**src/rtl/rst_sequencer.sv**
```systemverilog
// -----------------------------------------------------------------------------
// rst_sequencer
//
// Reset release sequencer placed after the reset synchronizer. It holds
// NUM_DOMAINS active-low subsystem resets asserted for HOLD_CYCLES cycles. It
// then releases them one at a time, lowest index first, with GAP_CYCLES cycles
// between releases. GAP_CYCLES after the last release it reports seq_done.
// A single-cycle soft_req re-runs the whole assert/release sequence. A
// soft-initiated sequence ends with a one-cycle soft_ack pulse.
//
// Ports:
//   clk        in   clock, all state changes on the rising edge
//   rst        in   synchronous active-high reset, overrides everything
//   soft_req   in   single-cycle soft-reset request pulse
//   dom_rst_n  out  [NUM_DOMAINS-1:0] per-domain reset, active-low
//   seq_done   out  high while all domains are released and sequencer idle
//   soft_ack   out  one-cycle pulse when a soft-initiated sequence completes
// -----------------------------------------------------------------------------
module rst_sequencer #(
    parameter int NUM_DOMAINS = 4,
    parameter int HOLD_CYCLES = 8,
    parameter int GAP_CYCLES  = 4
) (
    input  logic                   clk,
    input  logic                   rst,
    input  logic                   soft_req,
    output logic [NUM_DOMAINS-1:0] dom_rst_n,
    output logic                   seq_done,
    output logic                   soft_ack
);

    localparam int MAX_HG = (HOLD_CYCLES > GAP_CYCLES) ? HOLD_CYCLES : GAP_CYCLES;
    localparam int CNT_W  = $clog2(MAX_HG) + 1;
    localparam int IDX_W  = $clog2(NUM_DOMAINS) + 1;

    localparam logic [CNT_W-1:0] HOLD_LAST = CNT_W'(HOLD_CYCLES - 1);
    localparam logic [CNT_W-1:0] GAP_LAST  = CNT_W'(GAP_CYCLES - 1);
    localparam logic [IDX_W-1:0] IDX_LAST  = IDX_W'(NUM_DOMAINS - 1);

    typedef enum logic [1:0] {
        ST_ASSERT  = 2'd0,
        ST_RELEASE = 2'd1,
        ST_DONE    = 2'd2
    } state_t;

    state_t                 state_reg,   state_next;
    logic [CNT_W-1:0]       cnt_reg,     cnt_next;
    logic [IDX_W-1:0]       idx_reg,     idx_next;
    logic [NUM_DOMAINS-1:0] dom_reg,     dom_next;
    logic                   done_reg,    done_next;
    logic                   ack_reg,     ack_next;
    logic                   pending_reg, pending_next;
    logic                   src_reg,     src_next;

    // Release strobe for a single domain plus a global clear; the per-bit
    // update below turns these into the next dom_rst_n value.
    logic                   rel_en;
    logic [IDX_W-1:0]       rel_idx;
    logic                   clr_all;

    always_comb begin
        state_next   = state_reg;
        cnt_next     = cnt_reg;
        idx_next     = idx_reg;
        done_next    = done_reg;
        ack_next     = 1'b0;          // soft_ack is only ever a one-cycle pulse
        pending_next = pending_reg;
        src_next     = src_reg;
        rel_en       = 1'b0;
        rel_idx      = idx_reg;
        clr_all      = 1'b0;

        case (state_reg)
            ST_ASSERT: begin
                // Requests during a running sequence queue one restart.
                if (soft_req) begin
                    pending_next = 1'b1;
                end
                if (cnt_reg == HOLD_LAST) begin
                    state_next = ST_RELEASE;
                    cnt_next   = '0;
                    idx_next   = '0;
                    rel_en     = 1'b1;
                    rel_idx    = '0;
                end else begin
                    cnt_next = cnt_reg + CNT_W'(1);
                end
            end

            ST_RELEASE: begin
                if (soft_req) begin
                    pending_next = 1'b1;
                end
                if (cnt_reg == GAP_LAST) begin
                    if (idx_reg == IDX_LAST) begin
                        state_next = ST_DONE;
                        done_next  = 1'b1;
                        ack_next   = src_reg;
                    end else begin
                        idx_next = idx_reg + IDX_W'(1);
                        rel_en   = 1'b1;
                        rel_idx  = idx_reg + IDX_W'(1);
                        cnt_next = '0;
                    end
                end else begin
                    cnt_next = cnt_reg + CNT_W'(1);
                end
            end

            ST_DONE: begin
                // A queued request restarts one cycle after DONE entry, so
                // seq_done/soft_ack of the finished sequence still show for a cycle.
                if (pending_reg || soft_req) begin
                    state_next   = ST_ASSERT;
                    clr_all      = 1'b1;
                    done_next    = 1'b0;
                    cnt_next     = '0;
                    idx_next     = '0;
                    pending_next = 1'b0;
                    src_next     = 1'b1;
                end
            end

            default: begin
                state_next = ST_ASSERT;
                clr_all    = 1'b1;
                done_next  = 1'b0;
                cnt_next   = '0;
                idx_next   = '0;
            end
        endcase
    end

    // Released bits are sticky until the next ASSERT entry; each bit only
    // sets on its own release strobe, which keeps releases in index order.
    for (genvar gi = 0; gi < NUM_DOMAINS; gi++) begin : g_dom
        assign dom_next[gi] = clr_all ? 1'b0
                            : (dom_reg[gi] | (rel_en && (rel_idx == IDX_W'(gi))));
    end

    always_ff @(posedge clk) begin
        if (rst) begin
            state_reg   <= ST_ASSERT;
            cnt_reg     <= '0;
            idx_reg     <= '0;
            dom_reg     <= '0;
            done_reg    <= 1'b0;
            ack_reg     <= 1'b0;
            pending_reg <= 1'b0;
            src_reg     <= 1'b0;
        end else begin
            state_reg   <= state_next;
            cnt_reg     <= cnt_next;
            idx_reg     <= idx_next;
            dom_reg     <= dom_next;
            done_reg    <= done_next;
            ack_reg     <= ack_next;
            pending_reg <= pending_next;
            src_reg     <= src_next;
        end
    end

    assign dom_rst_n = dom_reg;
    assign seq_done  = done_reg;
    assign soft_ack  = ack_reg;

endmodule

```
**config.mk**
```make
export PLATFORM = asap7
export DESIGN_NAME = rst_sequencer
export DESIGN_NICKNAME = d
export VERILOG_FILES = /design/src/rtl/rst_sequencer.sv
export SDC_FILE = /design/constraint.sdc
export NUM_CORES = 1
export LEC_CHECK = 0
export ABC_CLOCK_PERIOD_IN_PS = 800
export BUFFER_PORTS_ARGS = -buffer_cell BUFx2_ASAP7_75t_R
export CORE_AREA = 1 1 5.5 6.5
export CORNER = WC
export DETAILED_ROUTE_END_ITERATION = 7
export DIE_AREA = 0 0 6.5 7.5
export MAX_ROUTING_LAYER = M5
export PLACE_DENSITY = 0.77
export SETUP_SLACK_MARGIN = 15.0
export SLEW_MARGIN = 5
export SYNTH_ARGS = -nofsm -noshare
export SYNTH_HDL_FRONTEND = slang
export SYNTH_SLANG_ARGS = --single-unit
```
**constraint.sdc**
```tcl
# times in ps, capacitances in fF
create_clock -name clk -period 800 [get_ports clk]
set_clock_uncertainty 5 [all_clocks]
set_input_delay 80 -clock clk [delete_from_list [all_inputs] [get_ports clk]]
set_output_delay 80 -clock clk [all_outputs]
set_load 2 [all_outputs]
```
### After elaboration in Yosys (flattened, before gate mapping)

Cells that the tools add are included.

* output and inout bits: 6
* input port bits: 3
* register bits after elaboration: 17
* word-level logic and storage cells: 76

* multiplexer cells: 28
* $add $sub $neg: 2
* equality and inequality tests: 14
* bitwise operators: 8
* reduce and logical (&&, ||, !) cells: 16

Operators by type and width (count)
* $mux 4: 4
* $mux 3: 4
* $pmux 4 s3: 1
* $eq 3x2->1 const B: 3
* $pmux 3 s3: 1
* $mux 1: 8
* $mux 2: 4
* $ne 2x2->1 const B: 4
* $reduce_and 4->1: 2
* $pmux 1 s2: 3
* $pmux 2 s3: 1
* $pmux 3 s2: 1
* $add 4x1->4 const B: 1
* $eq 4x2->1 const B: 1
* $eq 4x3->1 const B: 1
* $logic_and 1x1->1: 4
* $not 1->1: 4
* $or 1x1->1: 4
* $reduce_and 2->1: 2
* $reduce_or 2->1: 2
* $reduce_or 4->1: 1
* $add 3x1->3 const B: 1
* $eq 3x1->1 const B: 1
* $logic_not 3->1: 1
* 9 further kinds: 9

### Longest topological paths before layout

Gate-level depths: netlist (run 1).

* depth after elaboration: 7
* gate-level depth with buffers: 8
* depth with buffers taken out: 5

### Worst setup path after synthesis (run 1)

No wires, ideal clock.

* path kind: flip-flop to flip-flop
* from: register cnt_reg[0]
* to: register dom_reg[2], in the netlist dom_rst_n[2]
* required time: 767.7 ps
* path slack: 384.1 ps
* path buffers: 2
* arrival: 383.6 ps
* cell stages (with the launch flop): 8
* setup time: 27.3 ps
* period minus slack after synthesis: 415.9 ps
* cells stage by stage: DFFHQNx1 -> OR2x6 -> OR5x1 -> NAND2x1 -> AND3x1 -> BUFx6f -> AO32x1 -> BUFx3

* word-level cells in the longest chain between the ends: 6
* elaborated cells on any way between the ends: 11
* those cells by class: eq/ne: 3; mux: 6; bitwise: 1; reduce/logical: 1

Ends and longest elaborated chain
* start: declaration: line 47 `logic [CNT_W-1:0] cnt_reg, cnt_next;`
* start signal: assignment: line 153 `cnt_reg <= cnt_next;`
* $eq 4x2->1 or $eq 4x3->1 (tied branches): line 94, 79
* $mux 3, on equally long branches
* $pmux 3 s2: line 73 `case (state_reg)`
* $eq 3x2->1: line 138 `: (dom_reg[gi] | (rel_en && (rel_idx == IDX_W'(gi))));`
* $logic_and 1x1->1 *: line 138
* $or 1x1->1 *: line 138
* end signal: assignment: line 155 `dom_reg <= dom_next;`
* end: declaration: line 49 `logic [NUM_DOMAINS-1:0] dom_reg, dom_next;`

Mark *: on every way between the ends. The rest lies on a longest branch, timed or not.
A chain may end at the register's enable or synchronous reset.

### Worst setup path in the final report (run 1)

* from: register state_reg[1]
* to: register dom_reg[2], in the netlist dom_rst_n[2]

* word-level cells in the longest chain between the ends: 5
* elaborated cells on any way between the ends: 11
* those cells by class: eq/ne: 3; mux: 3; bitwise: 1; reduce/logical: 4

Ends and longest elaborated chain
* start: declaration: line 46 `state_t state_reg, state_next;`
* start signal: assignment: line 152 `state_reg <= state_next;`
* $eq 2x1->1 or $logic_not 2->1 (tied branches): line 73
* $pmux 3 s2: line 73
* $eq 3x2->1: line 138
* $logic_and 1x1->1: line 138
* $or 1x1->1: line 138

Several ways; a longest one is shown, not always the timed one.

==> impl_metrics.ini, run 1 <==
[sta]
post-route-period-util_pct = 54.9
maxSlewHeadroom_pct = 58.8
tns_ps = 0
worstMarginPinSlew_ps = 132
finalHoldWorstSlack_ps = 30.5
max_freq_mhz = 2280
fin_crit_ps = 440
rsz0062_at_grt = no
setup_viol = 0
drv_slew = 0
hold_violations = 0

[clock_network]
cts.sinks = 17
root_buffer = BUFx2
clk_pin_slew_ps = 46
cts-resized-gates = 0
cts_tree = built
cts_made_buffers = 3
htreeDepth = 1
clk_path_buf_depth = 2
cts-hold-fix-buffers = 0
clock_latency_ps = 66
post-cts-setup-buffers = 0

[worst_setup_path]
worst-r2r-setup-slack_ps = 360
path_class = reg2reg
path_depth = 5
crit_fanout = 11
worstSetupStartpointType = flop
r2r_cells = 5
critical_path.endpoint = dom_rst_n[2]
crit_start = state_reg[1]
r2r-start = state_reg[1]
r2r-end = dom_rst_n[2]
critPathTopFamily = simple AND/OR/NAND/NOR gates
cp.arrival_ps = 480
crit_chain = INVx1, OR5x1, NAND2x1, AND3x1, AO32x1
critPathCaptureType = flop
worst_ep_required_time_ps = 841
slowest_delay_ps = 138
crit_path_top_delay_cell = DFFHQNx1
critPathBufInv = 1

[synth]
synthXorXnorAreaFrac_pct = 0
synth_area_sq_um = 13.8
syn_inst = 113
synth_comb_area_leader = compound AO/OA/AOI/OAI gates
ys_seq_elements = 17
yosysSeqAreaShare_pct = 35.8
synthDistinctLibCells = 28
synth_nets = 116
yosys_warnings = 1
syn_avg_cell_area_sq_um = 0.122
post_synth_fa_ha_maj_area_fraction_pct = 0
yosys.area_share.simple_pct = 25.2
synth-compound-area-share_pct = 28.1

[global_route]
grtUsagem4_pct = 1.92
grt_overflow = 0
grtUsagem2_pct = 11.9
grt_max_degree = 12
grt-busiest-layer = M3
use_m3_pct = 12.5
grt_pass1_vias = 920
grt_pass1_wl_microns = 375
grt_usage_pct = 7.86

[floorplanning]
num_rows = 20
core_area_sq_um = 23.9
die_area_sq_um = 48.8
ioPinCount = 9
die_w_microns = 6.50
fp.dieH_microns = 7.50
start_util_pct = 57.9

[route]
drt-initial-drc-count = 19
avgRoutedWirePerCell_microns = 1.36
vias = 938
drt_wl_total_microns = 215
drcViolationCount = 0
vias_per_cell = 5.94
drt-pass1-iter-count = 3
ant_nets = 0

[worst_hold_path]
hold_path_depth = 2
hold_class = in2reg

[layout]
insertedDiodeCount = 0
area_delta_synth_final_pct = 10.1
fillers = 135
nets = 122
layout-drive-gt1-share_pct = 28.0

[power_and_ir_drop]
ir_drop_mv = 0.982
power_density_nw_per_um2 = 2200
leakage_nw = 186

[place]
gp_congestion = 0.543
dpl.hpwl_microns = 169
port_buffers = 8

[flow_run]
cap_violations = 0

[outcome]
outcome = finished, final reports clean
cells in the final DEF (no fill, tap or decap), drive strengths merged:
master,count
AND2,4
OA211,5
OA221,1
OR4,5
BUF,12
AOI21,5
OR3,2
OA21,4
OA31,1
INV,19
AOI221,1
DFFHQN,17
AND4,4
AO21,9
OR2,4
OR5,1
AO22,2
AND3,4
NAND2,8
AO32,1
NOR2,5
OAI21,3
OAI22,1
metal layers:
metal | share of wire [%] | wire length (microns) | up-vias
M7 | 0 | 0 | -
M6 | 0 | 0 | 0
M5 | 3.7 | 8 | 0
M4 | 5.1 | 11 | 10
M3 | 53 | 114 | 31
M2 | 37 | 80 | 500
M1 | - | - | 397
stage by stage:
stage	power [mW]	std cells	setup WS [ps]	util [%]	instance area [sq um]
2_1_floorplan	0.0239	113	384	-	13.8
3_3_place_gp	0.0243	154	374	62.5	14.9
3_5_place_dp	0.0243	154	367	62.5	14.9
4_1_cts	0.0337	158	362	63.7	15.2
5_1_grt	0.0345	158	338	63.7	15.2
6_report	0.0335	158	360	63.7	15.2
how the worst min path moves through the flow:
| stage | start | to | slack, ps |
|---|---|---|---|
| 2_1_floorplan | dom_rst_n[0] | dom_rst_n[0] | 71 |
| 3_3_place_gp | dom_rst_n[0] | dom_rst_n[0] | 73 |
| 3_5_place_dp | seq_done | seq_done | 75 |
| 4_1_cts | rst | cnt_reg[3] | 30 |
| 5_1_grt | rst | cnt_reg[3] | 28 |
| 6_report | rst | cnt_reg[3] | 30 |
synthesized netlist by cell type:
| master | number | area [sq um] |
|---|---|---|
| INVx2 | 2 | 0.117 |
| AO21x1 | 9 | 0.787 |
| OAI22x1 | 1 | 0.146 |
| BUFx3 | 1 | 0.0875 |
| BUFx4f | 1 | 0.117 |
| OA31x2 | 1 | 0.219 |
| INVx1 | 17 | 0.744 |
| OA211x2 | 5 | 0.583 |
| OR2x2 | 3 | 0.262 |
| OA221x2 | 1 | 0.233 |
| OR5x1 | 1 | 0.117 |
| OAI21x1 | 3 | 0.350 |
| OR3x1 | 2 | 0.175 |
| OA21x2 | 4 | 0.408 |
| AND2x2 | 4 | 0.350 |
| AOI21x1 | 5 | 0.583 |
| AO32x1 | 1 | 0.117 |
| BUFx2 | 4 | 0.292 |
| DFFHQNx1 | 17 | 4.96 |
| AND3x1 | 4 | 0.350 |
| NAND2x1 | 8 | 0.700 |
| OR2x6 | 1 | 0.175 |
| OR4x1 | 5 | 0.510 |
| NOR2x1 | 5 | 0.437 |
| AOI221x1 | 1 | 0.204 |
| AO22x1 | 2 | 0.262 |
| BUFx6f | 1 | 0.146 |
| AND4x1 | 4 | 0.408 |
power breakdown:
group	switching, mW	internal [mW]
sequential	0.000508	0.0200
combinational	0.00148	0.00126
clock	0.00606	0.00396
total	0.00805	0.0253
cell families after synthesis:
kind of cell    Yosys count
buf+inv                  26
flops                    17
simple gates             37
compound gates           33
final cells by class:
type / count / area, sq um / share of cell area (%)
tap: 40 / 1.17 / 7.66
clock buffer: 4 / 0.292 / 1.91
inverter: 19 / 0.860 / 5.65
sequential: 17 / 4.96 / 32.5
multi-input combinational: 70 / 7.38 / 48.4
timing repair buffer: 8 / 0.583 / 3.83
worst reg2reg max path, stage by stage, from the launching register on:
cell,delay (ps)
DFFHQNx1,138
INVx1,79
OR5x1,80
NAND2x1,28
AND3x1,51
AO32x1,40
Power figures use the tool's default switching activity.
==> run 2: changes to the inputs <==
--- a/config.mk
+++ b/config.mk
@@ -5,14 +5,15 @@
 export SDC_FILE = /design/constraint.sdc
 export NUM_CORES = 1
 export LEC_CHECK = 0
-export ABC_CLOCK_PERIOD_IN_PS = 800
+export ABC_AREA = 1
+export ABC_CLOCK_PERIOD_IN_PS = 370
 export BUFFER_PORTS_ARGS = -buffer_cell BUFx2_ASAP7_75t_R
-export CORE_AREA = 1 1 5.5 6.5
+export CORE_AREA = 1 1 6.1 7.3
 export CORNER = WC
 export DETAILED_ROUTE_END_ITERATION = 7
-export DIE_AREA = 0 0 6.5 7.5
+export DIE_AREA = 0 0 7.1 8.3
 export MAX_ROUTING_LAYER = M5
-export PLACE_DENSITY = 0.77
+export PLACE_DENSITY = 0.69
 export SETUP_SLACK_MARGIN = 15.0
 export SLEW_MARGIN = 5
 export SYNTH_ARGS = -nofsm -noshare
==> constraint.sdc (replaced) <==
# times in ps, capacitances in fF
create_clock -name clk -period 370 [get_ports clk]
set_clock_uncertainty 5 [all_clocks]
set_input_delay 37 -clock clk [delete_from_list [all_inputs] [get_ports clk]]
set_output_delay 37 -clock clk [all_outputs]
set_load 2 [all_outputs]
==> run 2 against run 1 <==
Synthesized cell count increased by 8.8%. Sequential share of layout area decreased by 6.6 points. Flip-flop and latch count unchanged. Combinational power increased to 2.8 times the previous value. Sequential power increased by 110%. Critical endpoint is now dom_rst_n[1]. Largest cell class unchanged.
==> impl_metrics.ini, run 2 <==
[sta]
rsz0062_at_grt = yes
hold_violations = 0
tns_ps = 0
drv_slew = 0
fin_crit_ps = 357
setup_viol = 0
maxSlewHeadroom_pct = 71.0
fin_ws_ps = 13.0
max_freq_mhz = 2800
post-route-period-util_pct = 96.5
worstMarginPinSlew_ps = 92.9

[layout]
area_delta_synth_final_pct = 24.1
final_common_cell = BUFx2
nets = 155
layout-drive-gt1-share_pct = 40.4
insertedDiodeCount = 0
instances_no_fill = 197
fillers = 168
final_cell_mix = BUFx2 (28), INVx1 (17), DFFHQNx1 (17)

[synth]
ys_seq_elements = 17
synth_nets = 126
synth_area_sq_um = 15.4
synthFlopType = DFFHQNx1
synth_area_leaders = DFFHQNx1 (32%), AOI21x1 (9.8%), NOR2x1 (6.2%)
synth_top_area_share_pct = 32.2
post-synth-top-area-cell = DFFHQNx1
yosysMostFrequentCell = INVx1
synthDistinctLibCells = 26
yosys_warnings = 1
syn_avg_cell_area_sq_um = 0.125
synth_commonest_cells = INVx1 (19), DFFHQNx1 (17), AOI21x1 (13)
yosysSeqAreaShare_pct = 32.2
syn_inst = 123
async_flop_share_pct = 0

[global_route]
grt_overflow = 0
grt_usage_pct = 6.94
grt_pass1_vias = 1008
grt_pass1_wl_microns = 404
grt_max_degree = 12

[worst_hold_path]
hold_class = in2reg

[power_and_ir_drop]
leakage_nw = 274
finalPower_mw = 0.0951
p_sw_share_pct = 21.7
clkPwrFrac_pct = 45.2
seq_power_share_pct = 46.2
ir_drop_mv = 5.38
switchingPower_mw = 0.0206
power_density_nw_per_um2 = 4970
power_frac_comb_pct = 8.5
p_int_mw = 0.0742

[floorplanning]
start_util_pct = 49.4
core_area_sq_um = 31.2
fp.dieH_microns = 8.30
num_rows = 23
die_area_sq_um = 58.9
ioPinCount = 9
die_w_microns = 7.10

[place]
gp_congestion = 0.505
dp_cells = 181
pre_cts_ws_ps = 13.3
dpl.hpwl_microns = 194
port_buffers = 8

[worst_setup_path]
path_class = reg2reg
worst_ep_required_time_ps = 412
critPathCaptureType = flop
crit_fanout = 6
cp.arrival_ps = 399
worstSetupStartpointType = flop

[route]
drt_wl_total_microns = 238
vias_per_cell = 5.15
avgRoutedWirePerCell_microns = 1.21
vias = 1015
drt-initial-drc-count = 23
ant_nets = 0
drcViolationCount = 0
drt-pass1-iter-count = 4

[clock_network]
clk_path_buf_depth = 2
cts_tree = built
htreeDepth = 1
cts_made_buffers = 3
clk_pin_slew_ps = 55
clock_latency_ps = 69
root_buffer = BUFx2
cts.sinks = 17

[flow_run]
cap_violations = 0

[outcome]
outcome = finished, final reports clean
==> run 2: cell types whose count changed in the layout (fill, tap and decap cells not counted), sizes merged, moves of 7 or more <==
| cell | change |
|---|---|
| AOI21 | +8 |
| BUF | +18 |
| INV | +7 |
| NOR2 | +12 |
==> run 2: timing repair <==
action	4_1_cts	5_1_grt
resized for setup	0	3
hold endpoints to repair	4	0
gates cloned	0	0
pin swaps	0	8
setup buffers	4	7
setup endpoints to repair	9	9
hold buffers	1	0
==> run 2: worst max-delay path, stage by stage, from the launching register on <==
cell      delay (ps)
DFFHQNx1         122
INVx5             25
NOR2x2            32
INVx2             22
AO21x1            37
INVx2             18
AOI21x1           30
NAND3x1           23
AOI21x1           19
==> run 2: cell type report <==
cell class	count	area, sq um	share of cell area [%]
Tap cell	46	1.34	7.01
Clock buffer	4	0.656	3.43
Inverter	26	1.33	6.94
Sequential cell	17	4.96	25.9
Multi-Input combinational cell	78	8.88	46.4
Timing Repair Buffer	26	1.97	10.3
==> run 2: layer usage <==
metal	up-vias	global-route usage, %	wire, microns
M6	0	-	0
M2	534	10.8	87
M5	0	1.66	6
M4	10	1.42	9
M7	-	-	0
M3	28	11.7	134
M1	443	-	-
==> run 2: worst paths after layout <==
kind / startpoint / to / slack [ps] / depth (start not counted)
setup / recovery: state_reg[1] / dom_rst_n[1] / 13 / 8
hold / removal: rst / seq_done / 12 / 3
setup reg to reg: state_reg[1] / dom_rst_n[1] / 13 / 8
hold reg to reg: dom_rst_n[0] / dom_rst_n[0] / 72 / 1
==> run 2: power by group through the flow <==
stage               Sequential (mW)  Combinational [mW]  Clock (mW)
floorplan                    0.0460             0.00597           0
global placement             0.0459             0.00712           0
detailed placement           0.0460             0.00716           0
CTS                          0.0440             0.00770      0.0434
global route                 0.0441             0.00850      0.0446
finish                       0.0440             0.00812      0.0430
==> run 2: metrics by stage <==
| step | hold slack (ps) | utilization (%) | cell area (sq um) |
|---|---|---|---|
| 2_1_floorplan | 64.2 | - | 15.4 |
| 3_3_place_gp | 71.6 | 55.9 | 17.4 |
| 3_5_place_dp | 71.3 | 55.9 | 17.4 |
| 4_1_cts | 8.89 | 59.4 | 18.5 |
| 5_1_grt | 9.63 | 61.3 | 19.1 |
| 6_report | 11.6 | 61.3 | 19.1 |
==> run 2: cells by family after synthesis <==
logic type / count (synthesis) / synth area share, %
flops: 17 / 32.2
compound gates: 35 / 24.9
xor+xnor: 1 / 1.04
buf+inv: 28 / 10.6
simple gates: 42 / 31.3
==> run 3: changes to the inputs <==
--- a/config.mk
+++ b/config.mk
@@ -8,12 +8,12 @@
 export ABC_AREA = 1
 export ABC_CLOCK_PERIOD_IN_PS = 370
 export BUFFER_PORTS_ARGS = -buffer_cell BUFx2_ASAP7_75t_R
-export CORE_AREA = 1 1 6.1 7.3
+export CORE_AREA = 1 1 6.3 7.8
 export CORNER = WC
 export DETAILED_ROUTE_END_ITERATION = 7
-export DIE_AREA = 0 0 7.1 8.3
+export DIE_AREA = 0 0 7.3 8.8
 export MAX_ROUTING_LAYER = M5
-export PLACE_DENSITY = 0.69
+export PLACE_DENSITY = 0.63
 export SETUP_SLACK_MARGIN = 15.0
 export SLEW_MARGIN = 5
 export SYNTH_ARGS = -nofsm -noshare
==> run 3 against run 2 <==
Final cell count stayed put. Die area up 9.0%. Register-to-register slack about the same. Core utilization is 5.4 points lower. Flip-flop and latch count is the same. Power hardly changed.
==> impl_metrics.ini, run 3 (synthesis gave the netlist of run 2 again) <==
[layout]
area_delta_synth_final_pct = 23.2
insertedDiodeCount = 0
final_common_cell = BUFx2
final_cell_mix = BUFx2 (26), INVx1 (17), DFFHQNx1 (17)
nets = 153
layout-drive-gt1-share_pct = 39.6
utilization_pct = 55.9

[place]
dpl.hpwl_microns = 195
port_buffers = 8
gp_congestion = 0.506

[clock_network]
cts.sinks = 17
clk_path_buf_depth = 2
root_buffer = BUFx2
htreeDepth = 1
cts_tree = built
clk_pin_slew_ps = 54
cts_made_buffers = 3
clock_latency_ps = 69

[sta]
fin_crit_ps = 358
tns_ps = 0
hold_violations = 0
drv_slew = 0
setup_viol = 0
worstMarginPinSlew_ps = 95.0
maxSlewHeadroom_pct = 70.3
finalHoldWorstSlack_ps = 9.67
rsz0062_at_grt = yes
post-route-period-util_pct = 96.8
max_freq_mhz = 2790

[power_and_ir_drop]
power_density_nw_per_um2 = 5010
seq_power_share_pct = 46.4
leakage_nw = 269
power_frac_comb_pct = 8.0
clkPwrFrac_pct = 45.6
finalPower_mw = 0.0952
ir_drop_mv = 3.20
switchingPower_mw = 0.0209
p_int_mw = 0.0740
p_sw_share_pct = 21.9

[worst_setup_path]
cp.arrival_ps = 402
critPathTopFamily = flip-flops
worstSetupStartpointType = flop
critPathBufInv = 3
crit_path_top_delay_cell = DFFHQNx1
slowest_delay_ps = 122
worst_ep_required_time_ps = 414
path_class = reg2reg
crit_fanout = 5
crit_chain = INVx5, NOR2x2, INVx2, AO21x1, INVx2, AOI21x1, NAND3x1, AOI21x1
critPathCaptureType = flop

[global_route]
grt_usage_pct = 6.54
grt_overflow = 0
grt_pass1_wl_microns = 410
grt_pass1_vias = 1002
grt_max_degree = 12

[route]
wl_m2_microns = 87
vias = 1021
vias_per_cell = 5.18
drt-initial-drc-count = 6
drt_wl_total_microns = 235
wl_m3_microns = 127
wl_m4_microns = 12
ant_nets = 0
drt-pass1-iter-count = 2
avgRoutedWirePerCell_microns = 1.19
drcViolationCount = 0

[floorplanning]
num_rows = 24
fp.dieH_microns = 8.80
die_w_microns = 7.30
ioPinCount = 9
core_area_sq_um = 33.9
start_util_pct = 45.4
die_area_sq_um = 64.2

[flow_run]
cap_violations = 0

[worst_hold_path]
hold_class = in2reg

[outcome]
outcome = finished, final reports clean
==> run 3: path summary, 6_finish.rpt <==
check                           slack (ps)  depth (start not counted)         start           end
worst min register to register          73                          1  dom_rst_n[0]  dom_rst_n[0]
worst min-delay path                    10                          3           rst      seq_done
worst max register to register          12                          8  state_reg[1]  dom_rst_n[2]
worst max-delay path                    12                          8  state_reg[1]  dom_rst_n[2]
==> run 3: worst min-delay path: cells and delay by family <==
| kind | cells | cell delay [ps] |
|---|---|---|
| buffers and inverters | 2 | 57 |
| AO/OA/AOI/OAI | 1 | 17 |
==> run 3: repair_timing <==
action                     4_1_cts  5_1_grt
hold buffers                     1        0
pin swaps                        3        4
setup buffers                    7        3
setup endpoints to repair        9        9
hold endpoints to repair         4        0
resized for setup                0        3
==> run 3: per-stage QoR <==
stage	area (sq um)	setup slack, ps	cells
finish	19.0	12.0	197
global placement	17.4	13.8	182
CTS	18.7	12.1	194
floorplan	15.4	12.6	123
detailed placement	17.4	11.1	182
global route	19.0	1.58	197
==> run 3: routing by layer <==
layer	share of wire (%)	GRT usage (%)	up-vias
M5	3.0	2.15	0
M2	37	9.88	537
M1	-	-	439
M6	0	-	0
M3	54	10.9	37
M4	5.1	1.22	8
M7	0	-	-
==> run 3: final cells by class <==
type	instances	area, sq um
clock buffers	4	0.656
fillers	186	15.0
inverters	26	1.33
multi-input cells	78	8.88
flip-flops and latches	17	4.96
well taps	48	1.40
repair buffers	24	1.76
==> run 3: power by group through the flow <==
stage	Sequential (mW)	Combinational, mW	Clock, mW
detailed placement	0.0460	0.00711	0
global route	0.0442	0.00804	0.0449
global placement	0.0460	0.00705	0
finish	0.0441	0.00763	0.0434
floorplan	0.0460	0.00597	0
CTS	0.0441	0.00758	0.0434
